==> src/rtl/dmem_arb_pkg.sv <==
// Shared types and constants for the two-port data-memory arbiter.
package dmem_arb_pkg;

  localparam int unsigned DMEM_DATA_W = 19;
  localparam int unsigned DMEM_ADDR_W = 19;
  localparam int unsigned DMEM_DEPTH  = 256;

  localparam logic PORT_CPU = 1'b0;
  localparam logic PORT_DMA = 1'b1;

  typedef enum logic [1:0] {
    StIdle,
    StAccess,
    StResp
  } dmem_state_e;

endpackage

==> src/rtl/dmem_arbiter_if.sv <==
// Request/response handshakes for both requesters plus the memory port.
// The slave modport is the arbiter's view; master is the requesters/memory side.
interface dmem_arbiter_if
  import dmem_arb_pkg::*;
#(
  parameter int unsigned DATA_W = DMEM_DATA_W,
  parameter int unsigned ADDR_W = DMEM_ADDR_W
);
  logic              p0_req_valid, p1_req_valid;
  logic              p0_req_ready, p1_req_ready;
  logic              p0_req_we, p1_req_we;
  logic [ADDR_W-1:0] p0_req_addr, p1_req_addr;
  logic [DATA_W-1:0] p0_req_wdata, p1_req_wdata;
  logic              p0_rsp_valid, p1_rsp_valid;
  logic [DATA_W-1:0] p0_rsp_rdata, p1_rsp_rdata;
  logic              p0_rsp_err, p1_rsp_err;
  logic              mem_write, mem_read;
  logic [ADDR_W-1:0] mem_addr;
  logic [DATA_W-1:0] mem_wdata;
  logic [DATA_W-1:0] mem_rdata;

  modport slave (
    input  p0_req_valid, p1_req_valid, p0_req_we, p1_req_we,
    input  p0_req_addr, p1_req_addr, p0_req_wdata, p1_req_wdata,
    output p0_req_ready, p1_req_ready,
    output p0_rsp_valid, p1_rsp_valid, p0_rsp_rdata, p1_rsp_rdata,
    output p0_rsp_err, p1_rsp_err,
    output mem_write, mem_read, mem_addr, mem_wdata,
    input  mem_rdata
  );

  modport master (
    output p0_req_valid, p1_req_valid, p0_req_we, p1_req_we,
    output p0_req_addr, p1_req_addr, p0_req_wdata, p1_req_wdata,
    input  p0_req_ready, p1_req_ready,
    input  p0_rsp_valid, p1_rsp_valid, p0_rsp_rdata, p1_rsp_rdata,
    input  p0_rsp_err, p1_rsp_err,
    input  mem_write, mem_read, mem_addr, mem_wdata,
    output mem_rdata
  );
endinterface

==> src/rtl/dmem_arb_pick.sv <==
// Combinational 2-way grant. Macro DMEM_ARB_RR_EN selects round-robin
// (using the last-grant pointer); otherwise port 0 has fixed priority.
module dmem_arb_pick (
  input  logic [1:0] valid_i,
`ifdef DMEM_ARB_RR_EN
  input  logic       last_i,
`endif
  output logic [1:0] grant_o
);

`ifdef DMEM_ARB_RR_EN
  // On a tie, grant the port that did not win last time.
  always_comb begin
    grant_o = valid_i;
    if (&valid_i) begin
      grant_o = last_i ? 2'b01 : 2'b10;
    end
  end
`else
  // Port 0 always wins; port 1 only when port 0 is idle.
  always_comb begin
    grant_o    = 2'b00;
    grant_o[0] = valid_i[0];
    grant_o[1] = valid_i[1] & ~valid_i[0];
  end
`endif

endmodule

==> src/rtl/dmem_arbiter.sv <==
// Two-port arbiter/sequencer for the 256-word data memory.
// One request per three cycles: accept (IDLE), memory strobe (ACCESS), response (RESP).
// Build option: DMEM_ARB_RR_EN enables round-robin arbitration.
module dmem_arbiter
  import dmem_arb_pkg::*;
#(
  parameter int unsigned DATA_W = DMEM_DATA_W,
  parameter int unsigned ADDR_W = DMEM_ADDR_W,
  parameter int unsigned DEPTH  = DMEM_DEPTH
) (
  input logic           clk,
  input logic           rst_n,
  dmem_arbiter_if.slave bus
);

  dmem_state_e       state_q, state_d;
  logic              lat_we_q, lat_we_d;
  logic              lat_port_q, lat_port_d;
  logic              lat_oor_q, lat_oor_d;
  logic [ADDR_W-1:0] lat_addr_q, lat_addr_d;
  logic [DATA_W-1:0] lat_wdata_q, lat_wdata_d;
  logic [DATA_W-1:0] rsp_rdata_q, rsp_rdata_d;
  logic              rsp_err_q, rsp_err_d;

  logic [1:0]        grant;
  logic              win_port;
  logic              win_we;
  logic [ADDR_W-1:0] win_addr;
  logic [DATA_W-1:0] win_wdata;

`ifdef DMEM_ARB_RR_EN
  logic last_q, last_d;

  dmem_arb_pick u_pick (
    .valid_i ({bus.p1_req_valid, bus.p0_req_valid}),
    .last_i  (last_q),
    .grant_o (grant)
  );
`else
  dmem_arb_pick u_pick (
    .valid_i ({bus.p1_req_valid, bus.p0_req_valid}),
    .grant_o (grant)
  );
`endif

  // Payload of the winning port.
  always_comb begin
    win_port  = grant[1] ? PORT_DMA : PORT_CPU;
    win_we    = grant[1] ? bus.p1_req_we    : bus.p0_req_we;
    win_addr  = grant[1] ? bus.p1_req_addr  : bus.p0_req_addr;
    win_wdata = grant[1] ? bus.p1_req_wdata : bus.p0_req_wdata;
  end

  // Next-state, latches and all bus outputs.
  always_comb begin
    state_d          = state_q;
    lat_we_d         = lat_we_q;
    lat_port_d       = lat_port_q;
    lat_oor_d        = lat_oor_q;
    lat_addr_d       = lat_addr_q;
    lat_wdata_d      = lat_wdata_q;
    rsp_rdata_d      = rsp_rdata_q;
    rsp_err_d        = rsp_err_q;
`ifdef DMEM_ARB_RR_EN
    last_d           = last_q;
`endif
    bus.p0_req_ready = 1'b0;
    bus.p1_req_ready = 1'b0;
    bus.p0_rsp_valid = 1'b0;
    bus.p1_rsp_valid = 1'b0;
    bus.p0_rsp_rdata = '0;
    bus.p1_rsp_rdata = '0;
    bus.p0_rsp_err   = 1'b0;
    bus.p1_rsp_err   = 1'b0;
    bus.mem_write    = 1'b0;
    bus.mem_read     = 1'b0;
    bus.mem_addr     = '0;
    bus.mem_wdata    = '0;

    unique case (state_q)
      StIdle: begin
        bus.p0_req_ready = grant[0];
        bus.p1_req_ready = grant[1];
        if (|grant) begin
          lat_we_d    = win_we;
          lat_port_d  = win_port;
          lat_addr_d  = win_addr;
          lat_wdata_d = win_wdata;
          lat_oor_d   = 32'(win_addr) >= DEPTH;
`ifdef DMEM_ARB_RR_EN
          last_d      = win_port;
`endif
          state_d     = StAccess;
        end
      end
      StAccess: begin
        bus.mem_addr  = lat_addr_q;
        bus.mem_wdata = lat_wdata_q;
        bus.mem_write = ~lat_oor_q & lat_we_q;
        bus.mem_read  = ~lat_oor_q & ~lat_we_q;
        // Writes and range errors report zero data.
        rsp_rdata_d   = (lat_we_q | lat_oor_q) ? '0 : bus.mem_rdata;
        rsp_err_d     = lat_oor_q;
        state_d       = StResp;
      end
      StResp: begin
        if (lat_port_q == PORT_DMA) begin
          bus.p1_rsp_valid = 1'b1;
          bus.p1_rsp_rdata = rsp_rdata_q;
          bus.p1_rsp_err   = rsp_err_q;
        end else begin
          bus.p0_rsp_valid = 1'b1;
          bus.p0_rsp_rdata = rsp_rdata_q;
          bus.p0_rsp_err   = rsp_err_q;
        end
        state_d = StIdle;
      end
      default: state_d = StIdle;
    endcase
  end

  // State, request latch and response registers.
  always_ff @(posedge clk or negedge rst_n) begin
    if (!rst_n) begin
      state_q     <= StIdle;
      lat_we_q    <= 1'b0;
      lat_port_q  <= PORT_CPU;
      lat_oor_q   <= 1'b0;
      lat_addr_q  <= '0;
      lat_wdata_q <= '0;
      rsp_rdata_q <= '0;
      rsp_err_q   <= 1'b0;
    end else begin
      state_q     <= state_d;
      lat_we_q    <= lat_we_d;
      lat_port_q  <= lat_port_d;
      lat_oor_q   <= lat_oor_d;
      lat_addr_q  <= lat_addr_d;
      lat_wdata_q <= lat_wdata_d;
      rsp_rdata_q <= rsp_rdata_d;
      rsp_err_q   <= rsp_err_d;
    end
  end

`ifdef DMEM_ARB_RR_EN
  // Last-grant pointer; resets to port 1 so port 0 wins the first tie.
  always_ff @(posedge clk or negedge rst_n) begin
    if (!rst_n) begin
      last_q <= PORT_DMA;
    end else begin
      last_q <= last_d;
    end
  end
`endif

endmodule

==> src/flat_wrapper.sv <==
// flat-port wrapper written by rule: the top's interface ports become plain ports
module dmem_arbiter_flat import dmem_arb_pkg::*;
#(
  parameter int unsigned DATA_W = DMEM_DATA_W,
  parameter int unsigned ADDR_W = DMEM_ADDR_W,
  parameter int unsigned DEPTH  = DMEM_DEPTH
)
  (clk, rst_n, bus_p0_req_valid, bus_p1_req_valid, bus_p0_req_we, bus_p1_req_we, bus_p0_req_addr, bus_p1_req_addr, bus_p0_req_wdata, bus_p1_req_wdata, bus_p0_req_ready, bus_p1_req_ready, bus_p0_rsp_valid, bus_p1_rsp_valid, bus_p0_rsp_rdata, bus_p1_rsp_rdata, bus_p0_rsp_err, bus_p1_rsp_err, bus_mem_write, bus_mem_read, bus_mem_addr, bus_mem_wdata, bus_mem_rdata);
  dmem_arbiter_if #(.DATA_W(DATA_W), .ADDR_W(ADDR_W)) bus_i ();
  input logic clk;
  input logic rst_n;
  input wire logic [$bits(bus_i.p0_req_valid)-1:0] bus_p0_req_valid;
  input wire logic [$bits(bus_i.p1_req_valid)-1:0] bus_p1_req_valid;
  input wire logic [$bits(bus_i.p0_req_we)-1:0] bus_p0_req_we;
  input wire logic [$bits(bus_i.p1_req_we)-1:0] bus_p1_req_we;
  input wire logic [$bits(bus_i.p0_req_addr)-1:0] bus_p0_req_addr;
  input wire logic [$bits(bus_i.p1_req_addr)-1:0] bus_p1_req_addr;
  input wire logic [$bits(bus_i.p0_req_wdata)-1:0] bus_p0_req_wdata;
  input wire logic [$bits(bus_i.p1_req_wdata)-1:0] bus_p1_req_wdata;
  output wire logic [$bits(bus_i.p0_req_ready)-1:0] bus_p0_req_ready;
  output wire logic [$bits(bus_i.p1_req_ready)-1:0] bus_p1_req_ready;
  output wire logic [$bits(bus_i.p0_rsp_valid)-1:0] bus_p0_rsp_valid;
  output wire logic [$bits(bus_i.p1_rsp_valid)-1:0] bus_p1_rsp_valid;
  output wire logic [$bits(bus_i.p0_rsp_rdata)-1:0] bus_p0_rsp_rdata;
  output wire logic [$bits(bus_i.p1_rsp_rdata)-1:0] bus_p1_rsp_rdata;
  output wire logic [$bits(bus_i.p0_rsp_err)-1:0] bus_p0_rsp_err;
  output wire logic [$bits(bus_i.p1_rsp_err)-1:0] bus_p1_rsp_err;
  output wire logic [$bits(bus_i.mem_write)-1:0] bus_mem_write;
  output wire logic [$bits(bus_i.mem_read)-1:0] bus_mem_read;
  output wire logic [$bits(bus_i.mem_addr)-1:0] bus_mem_addr;
  output wire logic [$bits(bus_i.mem_wdata)-1:0] bus_mem_wdata;
  input wire logic [$bits(bus_i.mem_rdata)-1:0] bus_mem_rdata;
  assign bus_i.p0_req_valid = bus_p0_req_valid;
  assign bus_i.p1_req_valid = bus_p1_req_valid;
  assign bus_i.p0_req_we = bus_p0_req_we;
  assign bus_i.p1_req_we = bus_p1_req_we;
  assign bus_i.p0_req_addr = bus_p0_req_addr;
  assign bus_i.p1_req_addr = bus_p1_req_addr;
  assign bus_i.p0_req_wdata = bus_p0_req_wdata;
  assign bus_i.p1_req_wdata = bus_p1_req_wdata;
  assign bus_p0_req_ready = bus_i.p0_req_ready;
  assign bus_p1_req_ready = bus_i.p1_req_ready;
  assign bus_p0_rsp_valid = bus_i.p0_rsp_valid;
  assign bus_p1_rsp_valid = bus_i.p1_rsp_valid;
  assign bus_p0_rsp_rdata = bus_i.p0_rsp_rdata;
  assign bus_p1_rsp_rdata = bus_i.p1_rsp_rdata;
  assign bus_p0_rsp_err = bus_i.p0_rsp_err;
  assign bus_p1_rsp_err = bus_i.p1_rsp_err;
  assign bus_mem_write = bus_i.mem_write;
  assign bus_mem_read = bus_i.mem_read;
  assign bus_mem_addr = bus_i.mem_addr;
  assign bus_mem_wdata = bus_i.mem_wdata;
  assign bus_i.mem_rdata = bus_mem_rdata;
  dmem_arbiter #(.DATA_W(DATA_W), .ADDR_W(ADDR_W), .DEPTH(DEPTH)) u_core (.clk(clk), .rst_n(rst_n), .bus(bus_i));
endmodule
==> config.mk <==
export PLATFORM = asap7
export DESIGN_NAME = dmem_arbiter_flat
export DESIGN_NICKNAME = d
export VERILOG_FILES = /design/src/rtl/dmem_arb_pkg.sv /design/src/rtl/dmem_arbiter_if.sv /design/src/rtl/dmem_arb_pick.sv /design/src/rtl/dmem_arbiter.sv /design/src/flat_wrapper.sv
export SDC_FILE = /design/constraint.sdc
export NUM_CORES = 1
export LEC_CHECK = 0
export BUFFER_PORTS_ARGS = -buffer_cell BUFx4_ASAP7_75t_R
export CAP_MARGIN = 30
export CORE_MARGIN = 1.5
export CORE_UTILIZATION = 45
export CORNER = TC
export DETAILED_ROUTE_END_ITERATION = 8
export PLACE_DENSITY_LB_ADDON = 0.08
export SYNTH_ARGS = -nofsm -noshare
export SYNTH_HDL_FRONTEND = slang
export SYNTH_SLANG_ARGS = --single-unit
export TNS_END_PERCENT = 100
==> constraint.sdc <==
# times in ps, capacitances in fF
create_clock -name clk -period 320 [get_ports clk]
set_input_delay 80 -clock clk [delete_from_list [all_inputs] [get_ports clk]]
set_output_delay 80 -clock clk [all_outputs]
set_load 1 [all_outputs]
==> metrics.md, run 1 <==
| Metric | Value |
|---|---|
| Clk Latency, worst-skew pair | `a little over 60 ps` |
| Antenna-violating nets left | `0` |
| M3 demand-to-capacity share in global routing | `16.7%` |
| Number of setup violations in the final report | `roughly 80` |
| Number of hold violations in the final report | `0` |
| Layout Skew | `between 3 and 4 ps` |
| Largest net degree at the start of global routing | `64` |
| Chip width | `around 14 microns` |
| Highest-count cells in the layout ignoring fill and taps | `BUFx4_ASAP7_75t_R, NOR2x1_ASAP7_75t_R, DFFASRHQNx1_ASAP7_75t_R, TIEHIx1_ASAP7_75t_R` |
| Flip-flop and latch count after synthesis | `63` |
| Routed wire length per instance | `1.98 microns` |
| Finished Layout Cells | `738` |
| Placed cells | `just over 700` |
| Peak ir drop on the vdd network | `between 8 and 9 mV` |
| Crit Reg-Reg Startpoint | `u_core.state_q[1]$_DFFE_PN0P_` |
| Crit path time final | `about 340 ps` |
| Maximum level of the CTS H-tree | `3` |
| Post-DP HPWL | `approximately 1100 microns` |
| Worst-case headroom to the max-slew limit | `roughly half` |
| Total number of clock tree sinks | `63` |
| Post-synthesis instance area | `54.3 sq um` |
| Aggregate global-route resource usage | `under 10%` |
| Most used flip-flop cell after synthesis | `DFFASRHQNx1_ASAP7_75t_R` |
| Number of design-rule violations left by the first detailed-router iteration | `90` |
| Clock slew at reported path FFs | `roughly 20 ps` |
| Source of the critical timing path | `u_core.state_q[1]$_DFFE_PN0P_` |
| Share of the clock period used by the worst path | `107%` |
| Via count of the first global-routing pass | `about 4500` |
| Async set-or-reset flop fraction in the synthesized netlist | `100%` |
| M4 Usage GRT | `4.79%` |
| Transition at the pin with the smallest max-transition slack | `approximately 160 ps` |
| Outcome | `finished with violations` |
| Clock tree from TritonCTS | `built` |
| Final max-slew violation count | `0` |
| Detailed-route via count | `4700` |
| Kind of critical path | `flop to output pin` |
| Effective utilization at floorplan | `about 46%` |
| Standard cell core area | `~120 sq um` |
| Number of cell instances on the worst register-to-register path | `8` |
| Cell variety after synth | `28` |
| Final WS setup | `-23.1 ps` |
| Unrepaired setup endpoints after global routing | `yes` |
| CP Capture Point | `bus_p0_rsp_rdata[14]` |
| Placer congestion estimate | `approximately 0.54` |
| Count of yosys warnings during synthesis | `1` |
| Most frequent standard cell in the layout excluding fill and tap cells | `BUFx4_ASAP7_75t_R` |
| Endpoint of the worst-slack reg-to-reg timing path | `u_core.lat_we_q$_DFFE_PN0P_` |
| M2 Track Usage GR | `between 10% and 20%` |
| Deepest clock path buffer count | `2` |
| Die Footprint | `just under 200 sq um` |
| Port Buffer Count | `184` |
| Antenna cells | `0` |
| Routing layer with the top usage in global route | `M2` |
| GRT overflow | `0` |
| Site Rows | `40` |
| Fraction of the yosys area taken by sequential cells | `about 44%` |
| DRC Markers | `0` |
| Worst EP required | `around 240 ps` |
| Max-cap violation count | `0` |
| Crit end category | `output pin` |
| Slack of the worst reg-to-reg path | `37 ps` |
| Average instance area after synthesis | `~0.13 sq um` |
| Violated checks | `setup timing` |
| IO Count | `about 190` |
| Vias per cell | `between 6 and 7` |
| Post-synthesis to final-layout area growth | `48.0%` |
| Count of nets after finishing | `between 700 and 800` |
| Global-route wire length before repair | `approximately 2200 microns` |
| Critical path startpoint category | `flop` |
| Cell count after synthesis | `410` |
| Critical Path Fanout Max | `21` |
| Die Y | `approximately 14 microns` |
| WP data arrival | `around 260 ps` |
| Design Power | `about 1200 uW` |
| Tightest Hold Check Type | `primary input to asynchronous set/reset pin` |
| Static Leakage | `0.0689 uW` |
| Clk root buf | `BUFx4_ASAP7_75t_R` |
| Detailed-routing iteration count for the pre-antenna-repair pass | `2` |
| Power per cell area | `approximately 15000 nW/um^2` |
| Detailed Route WL | `approximately 1500 microns` |
| Max frequency | `slightly below 3000 MHz` |
| Number of CTS-inserted buffers | `9` |
| Share of cells above drive strength 1 | `approximately two fifths` |
==> sequential cells by signal (all words and copies together), names as in the netlist <==
register,cells
u_core.lat_addr_q,19
u_core.lat_oor_q,1
u_core.lat_port_q,1
u_core.lat_wdata_q,19
u_core.lat_we_q,1
u_core.rsp_err_q,1
u_core.rsp_rdata_q,19
u_core.state_q,2
==> kinds of logic after synthesis <==
kind of cell           Yosys count  share of synthesized area [%]
AO/OA/AOI/OAI                  105                           19.6
flip-flops                      63                           43.9
buffers and inverters           67                           8.02
other                            1                         0.0805
AND/OR/NAND/NOR                174                           28.3
==> worst max-delay path: stages, from the launching register on <==
cell	delay, ps
DFFASRHQNx1_ASAP7_75t_R	69
BUFx3_ASAP7_75t_R	27
OR3x1_ASAP7_75t_R	31
BUFx10_ASAP7_75t_R	31
NOR2x1_ASAP7_75t_R	14
BUFx4_ASAP7_75t_R	26
==> cells in the mapped netlist, drive strengths merged (2+ instances only) <==
cell / instances / area share, %
INV: 31 / 2.6
AND3: 40 / 6.4
AO32: 19 / 4.1
OA21: 39 / 7.3
OR3: 3 / 0.48
AO21: 39 / 6.3
OAI21: 2 / 0.43
BUF: 36 / 5.4
OR4: 4 / 0.75
AOI22: 2 / 0.54
NAND2: 40 / 6.4
DFFASRHQN: 63 / 44
NOR2: 80 / 13
AND2: 4 / 0.75
==> metal layers <==
metal	part of all wire (%)	wire, microns
M4	13	190
M7	0	0
M2	35	506
M3	46	668
M5	6.2	91
M6	0	0
==> through the flow <==
stage | instance area [sq um] | TNS [ps] | worst slack (ps) | utilization, % | hold slack, ps
2_1_floorplan | 57.1 | 0 | 50.6 | - | 55.0
4_1_cts | 79.5 | -1497 | -22.4 | 67.1 | 45.8
3_5_place_dp | 76.6 | 0 | 34.6 | 64.7 | 58.8
5_1_grt | 80.4 | -2362 | -33.7 | 67.9 | 43.3
3_3_place_gp | 76.6 | 0 | 39.8 | 64.7 | 58.1
6_report | 80.4 | -1552 | -23.1 | 67.9 | 40.0
==> final cells by class <==
type,count,area [sq um]
clock buffers,15,1.82
clock inverters,1,0.0875
fillers,681,38.0
inverters,31,1.41
multi-input cells,279,26.4
flip-flops and latches,63,23.9
well taps,80,2.33
tie cells,63,2.76
repair buffers,206,21.8
==> what timing repair did <==
action / in CTS / in global routing
resized for setup: 21 / 11
gates cloned: 2 / 2
endpoints found under the hold margin: 0 / 0
pin swaps: 0 / 1
setup buffers: 3 / 3
endpoints found under the setup margin: 82 / 83
hold buffers: 0 / 0
==> worst min path at each step <==
stage / slack (ps) / cells after the start / from / endpoint
6_report: 40 / 1 / rst_n / u_core.rsp_rdata_q[16]$_DFFE_PN0P_
5_1_grt: 43 / 2 / bus_mem_rdata[6] / u_core.rsp_rdata_q[6]$_DFFE_PN0P_
4_1_cts: 46 / 1 / rst_n / u_core.rsp_rdata_q[16]$_DFFE_PN0P_
3_5_place_dp: 59 / 1 / u_core.lat_oor_q$_DFFE_PN0P_ / u_core.lat_oor_q$_DFFE_PN0P_
3_3_place_gp: 58 / 1 / u_core.lat_oor_q$_DFFE_PN0P_ / u_core.lat_oor_q$_DFFE_PN0P_
2_1_floorplan: 55 / 1 / u_core.lat_oor_q$_DFFE_PN0P_ / u_core.lat_oor_q$_DFFE_PN0P_
==> power by group <==
| part | switching (uW) | internal [uW] | total [uW] |
|---|---|---|---|
| clock network | 81.0 | 105 | 186 |
| logic | 295 | 350 | 645 |
| registers | 71.5 | 324 | 395 |
| total | 447 | 779 | 1230 |
No activity file was read; power rests on OpenSTA's default activity.
==> run 2: changes to the inputs <==
Settings changed: CORE_ASPECT_RATIO set to 2.
==> run 2 against run 1 <==
Compared with the run above: the flow still finishes with violations (setup timing); final cell count rose by 5.1%; global-route usage rose by 0.52 points; routed wire length rose by 5.3%; sequential cell count did not move; clock power fell by 4%; utilization rose by 3.3 points; via count rose by 0.32%; final area rose by 5.3%; register-to-register slack improved by 2 ps; first-iteration DRC count rose by 48%; clock skew rose by 0.85 ps; critical endpoint is now bus_mem_addr[3].
==> metrics.md, run 2 (synthesized netlist as in run 1, its figures left out) <==
| Metric | Value |
|---|---|
| Site Rows | `57` |
| Chip width | `10.8 microns` |
| Post-DP HPWL | `1150 microns` |
| Aggregate global-route resource usage | `roughly a tenth` |
| Max-cap violation count | `0` |
| Effective utilization at floorplan | `between 40 and 50%` |
| Source of the critical timing path | `u_core.state_q[1]$_DFFE_PN0P_` |
| Antenna-violating nets left | `0` |
| Static Leakage | `between 0.07 and 0.08 uW` |
| Maximum level of the CTS H-tree | `3` |
| WP data arrival | `~260 ps` |
| Detailed-route via count | `4715` |
| Via count of the first global-routing pass | `4696` |
| Final TNS setup | `-1117 ps` |
| Critical path startpoint category | `flop` |
| Final max-slew violation count | `0` |
| Die Y | `between 15 and 20 microns` |
| Deepest clock path buffer count | `2` |
| Die Footprint | `200 sq um` |
| Most frequent standard cell in the layout excluding fill and tap cells | `BUFx4_ASAP7_75t_R` |
| Largest net degree at the start of global routing | `64` |
| Detailed Route WL | `1540 microns` |
| Vias per cell | `6.08` |
| Number of hold violations in the final report | `0` |
| Critical Path Fanout Max | `6` |
| Number of CTS-inserted buffers | `9` |
| Tightest Hold Check Type | `primary input to asynchronous set/reset pin` |
| Crit end category | `output pin` |
| Worst-case headroom to the max-slew limit | `roughly 48%` |
| Antenna cells | `0` |
| Number of setup violations in the final report | `slightly above 80` |
| Count of nets after finishing | `759` |
| Slack of the worst reg-to-reg path | `roughly 40 ps` |
| Max frequency | `roughly 3000 MHz` |
| Placer congestion estimate | `0.540` |
| Unrepaired setup endpoints after global routing | `yes` |
| Clock slew at reported path FFs | `~21 ps` |
| Final WS setup | `-21.8 ps` |
| Crit path time final | `roughly 340 ps` |
| Port Buffer Count | `184` |
| Transition at the pin with the smallest max-transition slack | `about 170 ps` |
| Clk root buf | `BUFx4_ASAP7_75t_R` |
| # fillers | `about 670` |
| GRT overflow | `0` |
| Number of cell instances on the worst register-to-register path | `8` |
| Standard cell core area | `119 sq um` |
| Area of combinational cells with multiple inputs | `about 28 sq um` |
| Power per cell area | `15400 nW/um^2` |
| DRC Markers | `0` |
| Share of cells above drive strength 1 | `between 40% and 50%` |
| Global-route wire length before repair | `roughly 2300 microns` |
| Worst EP required | `~240 ps` |
| Clk Latency, worst-skew pair | `around 60 ps` |
| Layout Skew | `roughly 4 ps` |
| Number of design-rule violations left by the first detailed-router iteration | `between 100 and 150` |
| Detailed-routing iteration count for the pre-antenna-repair pass | `4` |
| Kind of critical path | `flop to output pin` |
| Leading registers by flop count | `u_core.lat_addr_q x19, u_core.lat_wdata_q x19, u_core.rsp_rdata_q x19` |
| Outcome | `finished with violations` |
| Share of the clock period used by the worst path | `107%` |
| Crit Reg-Reg Startpoint | `u_core.state_q[1]$_DFFE_PN0P_` |
| Core Util, Final | `a little under three quarters` |
| Clock tree from TritonCTS | `built` |
| Peak ir drop on the vdd network | `4.97 mV` |
| Endpoint of the worst-slack reg-to-reg timing path | `u_core.lat_wdata_q[9]$_DFFE_PN0P_` |
| Total number of clock tree sinks | `between 60 and 70` |
| IO Count | `around 190` |
| Violated checks | `setup timing` |
| Post-synthesis to final-layout area growth | `55.8%` |
| Routed wire length per instance | `1.98 microns` |
| Register area | `about 24 sq um` |
| Highest-count cells in the layout ignoring fill and taps | `BUFx4_ASAP7_75t_R, DFFASRHQNx1_ASAP7_75t_R, TIEHIx1_ASAP7_75t_R` |
run 2: cell types whose count changed in the layout (fill, tap and decap cells not counted), moves of 2 or more:
cell,change
NOR2x1_ASAP7_75t_R,-23
BUFx4f_ASAP7_75t_R,+12
AND2x2_ASAP7_75t_R,-2
BUFx2_ASAP7_75t_R,-2
AND2x4_ASAP7_75t_R,+2
INVx3_ASAP7_75t_R,+2
NOR2x2_ASAP7_75t_R,+23
BUFx4_ASAP7_75t_R,-31
BUFx6f_ASAP7_75t_R,+22
run 2: critical path: stages, from the launching register on:
cell and delay [ps]:
DFFASRHQNx1_ASAP7_75t_R 64, BUFx3_ASAP7_75t_R 27, NAND2x2_ASAP7_75t_R 23, BUFx6f_ASAP7_75t_R 25, BUFx12f_ASAP7_75t_R 17, NOR2x1_ASAP7_75t_R 12, BUFx4_ASAP7_75t_R 28
run 2: layout make-up:
cell class,count,area share [%]
multi-input cells,279,33.0
clock inverters,2,0.172
clock buffers,13,1.95
flip-flops and latches,63,28.2
inverters,31,1.67
well taps,114,3.93
repair buffers,211,27.8
tie cells,63,3.25
run 2: timing repair:
item	4_1_cts	5_1_grt
hold buffers	0	0
endpoints found under the setup margin	82	83
resized for setup	96	20
pin swaps	2	1
cloned	5	1
setup buffers	5	7
run 2: how the worst max path moves through the flow:
| stage | slack [ps] | depth (start not counted) | endpoint |
|---|---|---|---|
| finish | -22 | 6 | bus_mem_addr[3] |
| global route | -32 | 6 | bus_mem_addr[3] |
| CTS | -18 | 5 | bus_p0_rsp_rdata[13] |
| detailed placement | 29 | 5 | bus_mem_addr[15] |
| global placement | 35 | 5 | bus_mem_wdata[4] |
| floorplan | 51 | 5 | bus_mem_wdata[10] |
run 2: power breakdown:
part / switching (uW) / internal, uW / leakage, uW / total [uW]
registers: 83.6 / 324 / 0.0109 / 408
logic: 327 / 393 / 0.0617 / 720
clock network: 80.8 / 97.0 / 0.00225 / 178
run 2: metrics by stage:
step / cells / total power [uW] / setup WS, ps / cell area [sq um] / hold WS (ps)
global route: 776 / 1350 / -31.7 / 84.7 / 35.3
CTS: 770 / 1280 / -18.4 / 83.3 / 44.1
finish: 776 / 1310 / -21.8 / 84.7 / 37.7
floorplan: 472 / 803 / 50.6 / 57.1 / 55.0
detailed placement: 745 / 997 / 29.1 / 77.6 / 58.6
global placement: 745 / 992 / 35.2 / 77.6 / 57.7
run 2: per-layer routing:
layer	vias up	routed length, microns	GRT usage, %
M1	1801	-	-
M2	2469	444	16.1
M3	322	807	20.2
M4	119	133	3.11
M5	2	149	5.84
M6	2	0	0
M7	-	0	0
==> run 3: changes to the inputs <==
Settings changed: CORE_ASPECT_RATIO 2 to unset.
Clock period 320 ps to 360 ps, I/O delays scaled along.
==> run 3 against run 2 <==
Compared with the run above: the run now ends clean; critical path depth is 2 lower; global-route usage is 0.59 points lower; clock power is 6% lower; sequential power is 14% lower; routed wire length is 6.3% lower; clock skew is 0.75 ps lower; final cell count is 5.7% lower; first-iteration DRC count is 20% lower; sequential share of layout area is 1.9 points higher; sequential cell count stayed put; utilization is 4.3 points lower.
==> metrics.md, run 3 (synthesized netlist as in run 1, its figures left out) <==
| Metric | Value |
|---|---|
| Outcome | `complete, no violations` |
| Largest net degree at the start of global routing | `80` |
| Die Y | `about 14 microns` |
| Detailed-route via count | `4620` |
| Share of the clock period used by the worst path | `98.0%` |
| Layout Skew | `between 3 and 4 ps` |
| Placed cells | `a little over 700` |
| Worst Hold Margin | `between 40 and 50 ps` |
| Critical Path Fanout Max | `21` |
| DRC Markers | `0` |
| Standard cell core area | `~120 sq um` |
| Finished Layout Cells | `732` |
| Worst-case headroom to the max-slew limit | `a little over two fifths` |
| Max-cap violation count | `0` |
| WP data arrival | `between 200 and 300 ps` |
| M2 Routed Length | `between 400 and 500 microns` |
| Die Footprint | `196 sq um` |
| Share of cells above drive strength 1 | `roughly two fifths` |
| IO Count | `around 190` |
| Crit path time final | `between 300 and 400 ps` |
| Number of hold violations in the final report | `0` |
| Post-DP HPWL | `approximately 1100 microns` |
| Worst EP required | `270 ps` |
| Number of design-rule violations left by the first detailed-router iteration | `about 110` |
| Placer congestion estimate | `0.535` |
| Routing layer with the top usage in global route | `M2` |
| Deepest clock path buffer count | `2` |
| # fillers | `694` |
| Count of nets after finishing | `~750` |
| Clock slew at reported path FFs | `between 20 and 25 ps` |
| Routed length on M3 | `between 600 and 700 microns` |
| Critical path startpoint category | `flop` |
| Routed M4 length | `193 microns` |
| Static Leakage | `0.0667 uW` |
| Effective utilization at floorplan | `45.9%` |
| Crit end category | `output pin` |
| Detailed-routing iteration count for the pre-antenna-repair pass | `4` |
| GRT overflow | `0` |
| Total number of clock tree sinks | `between 60 and 70` |
| Maximum level of the CTS H-tree | `3` |
| Number of CTS-inserted buffers | `9` |
| Post-synthesis to final-layout area growth | `45.9%` |
| Clk Latency, worst-skew pair | `61 ps` |
| Most frequent standard cell in the layout excluding fill and tap cells | `BUFx4_ASAP7_75t_R` |
| Unrepaired setup endpoints after global routing | `yes` |
| Chip width | `around 14 microns` |
| Clock tree from TritonCTS | `built` |
| Final max-slew violation count | `0` |
| M4 Usage GRT | `4.88%` |
| Final TNS setup | `0 ps` |
| Vias per cell | `roughly 6.3` |
| M3 demand-to-capacity share in global routing | `between 10% and 20%` |
| Routed wire length per instance | `1.97 microns` |
| Aggregate global-route resource usage | `8.72%` |
| Transition at the pin with the smallest max-transition slack | `roughly 180 ps` |
| Site Rows | `40` |
| Antenna cells | `0` |
| Detailed Route WL | `around 1400 microns` |
| Kind of critical path | `flop to output pin` |
| Peak ir drop on the vdd network | `between 5 and 6 mV` |
| Number of setup violations in the final report | `0` |
| Power per cell area | `approximately 13000 nW/um^2` |
| Via count of the first global-routing pass | `approximately 4300` |
| Global-route wire length before repair | `roughly 2200 microns` |
| Tightest Hold Check Type | `primary input to asynchronous set/reset pin` |
| Leading registers by flop count | `u_core.lat_addr_q x19, u_core.lat_wdata_q x19, u_core.rsp_rdata_q x19` |
| Antenna-violating nets left | `0` |
| Port Buffer Count | `between 150 and 200` |
| Max frequency | `around 2800 MHz` |
| Clk root buf | `BUFx4_ASAP7_75t_R` |
| Highest-count cells in the layout ignoring fill and taps | `BUFx4_ASAP7_75t_R, NOR2x1_ASAP7_75t_R, DFFASRHQNx1_ASAP7_75t_R, TIEHIx1_ASAP7_75t_R` |
| M2 Track Usage GR | `17.5%` |
[run 3: cell types whose count changed in the layout (fill, tap and decap cells not counted), moves of 22 or more]
| cell | previous run | this run |
|---|---|---|
| BUFx4_ASAP7_75t_R | 151 | 192 |
| BUFx4f_ASAP7_75t_R | 24 | 2 |
| BUFx6f_ASAP7_75t_R | 27 | 2 |
| NOR2x1_ASAP7_75t_R | 55 | 80 |
| NOR2x2_ASAP7_75t_R | 25 | 0 |
[run 3: stage by stage]
stage	setup slack [ps]	cell area, sq um	power (uW)	utilization [%]
after floorplan	80.6	57.1	714	-
after global placement	59.6	76.3	874	64.4
after detailed placement	53.5	76.3	878	64.4
after CTS	1.52	78.6	1060	66.4
after global routing	-2.45	79.3	1110	66.9
final	7.13	79.3	1070	66.9
[run 3: power by group]
group | switching [uW] | leakage (uW) | internal, uW
logic | 255 | 0.0534 | 294
registers | 63.4 | 0.0109 | 288
clock network | 72.6 | 0.00245 | 95.1
[run 3: what timing repair did]
item	in CTS	in global routing
gates resized for setup	11	9
pin swaps	0	1
setup endpoints to repair	81	82
gates cloned	1	1
setup buffers	1	2
hold buffers	0	0
[run 3: layout make-up]
class | count | area (sq um) | share of cell area, %
tie | 63 | 2.76 | 3.48
clock inverter | 1 | 0.0729 | 0.0920
clock buffer | 15 | 1.85 | 2.34
tap | 80 | 2.33 | 2.94
timing repair buffer | 200 | 20.7 | 26.1
inverter | 31 | 1.41 | 1.78
sequential | 63 | 23.9 | 30.1
multi-input combinational | 279 | 26.2 | 33.1
[run 3: per-layer routing]
metal / part of all wire (%) / vias to the layer above
M1: - / 1780
M2: 34 / 2397
M3: 46 / 346
M4: 13 / 97
M5: 6.4 / 0
M6: 0 / 0
M7: 0 / -
[run 3: worst paths after layout]
path	start	end	slack [ps]	depth (start not counted)
setup / recovery	u_core.state_q[1]$_DFFE_PN0P_	bus_p1_rsp_rdata[3]	7	4
hold / removal	rst_n	u_core.rsp_rdata_q[16]$_DFFE_PN0P_	48	1
setup reg to reg	u_core.state_q[1]$_DFFE_PN0P_	u_core.lat_wdata_q[16]$_DFFE_PN0P_	61	7
hold reg to reg	u_core.lat_oor_q$_DFFE_PN0P_	u_core.lat_oor_q$_DFFE_PN0P_	61	1
max in group asynchronous	rst_n	u_core.lat_wdata_q[17]$_DFFE_PN0P_	258	1
min in group clk	bus_mem_rdata[16]	u_core.rsp_rdata_q[16]$_DFFE_PN0P_	58	2
[run 3: critical path, stage by stage, from the launching register on]
cell and delay (ps):
DFFASRHQNx1_ASAP7_75t_R 80, OR3x1_ASAP7_75t_R 42, BUFx10_ASAP7_75t_R 32, NOR2x1_ASAP7_75t_R 15, BUFx4_ASAP7_75t_R 26
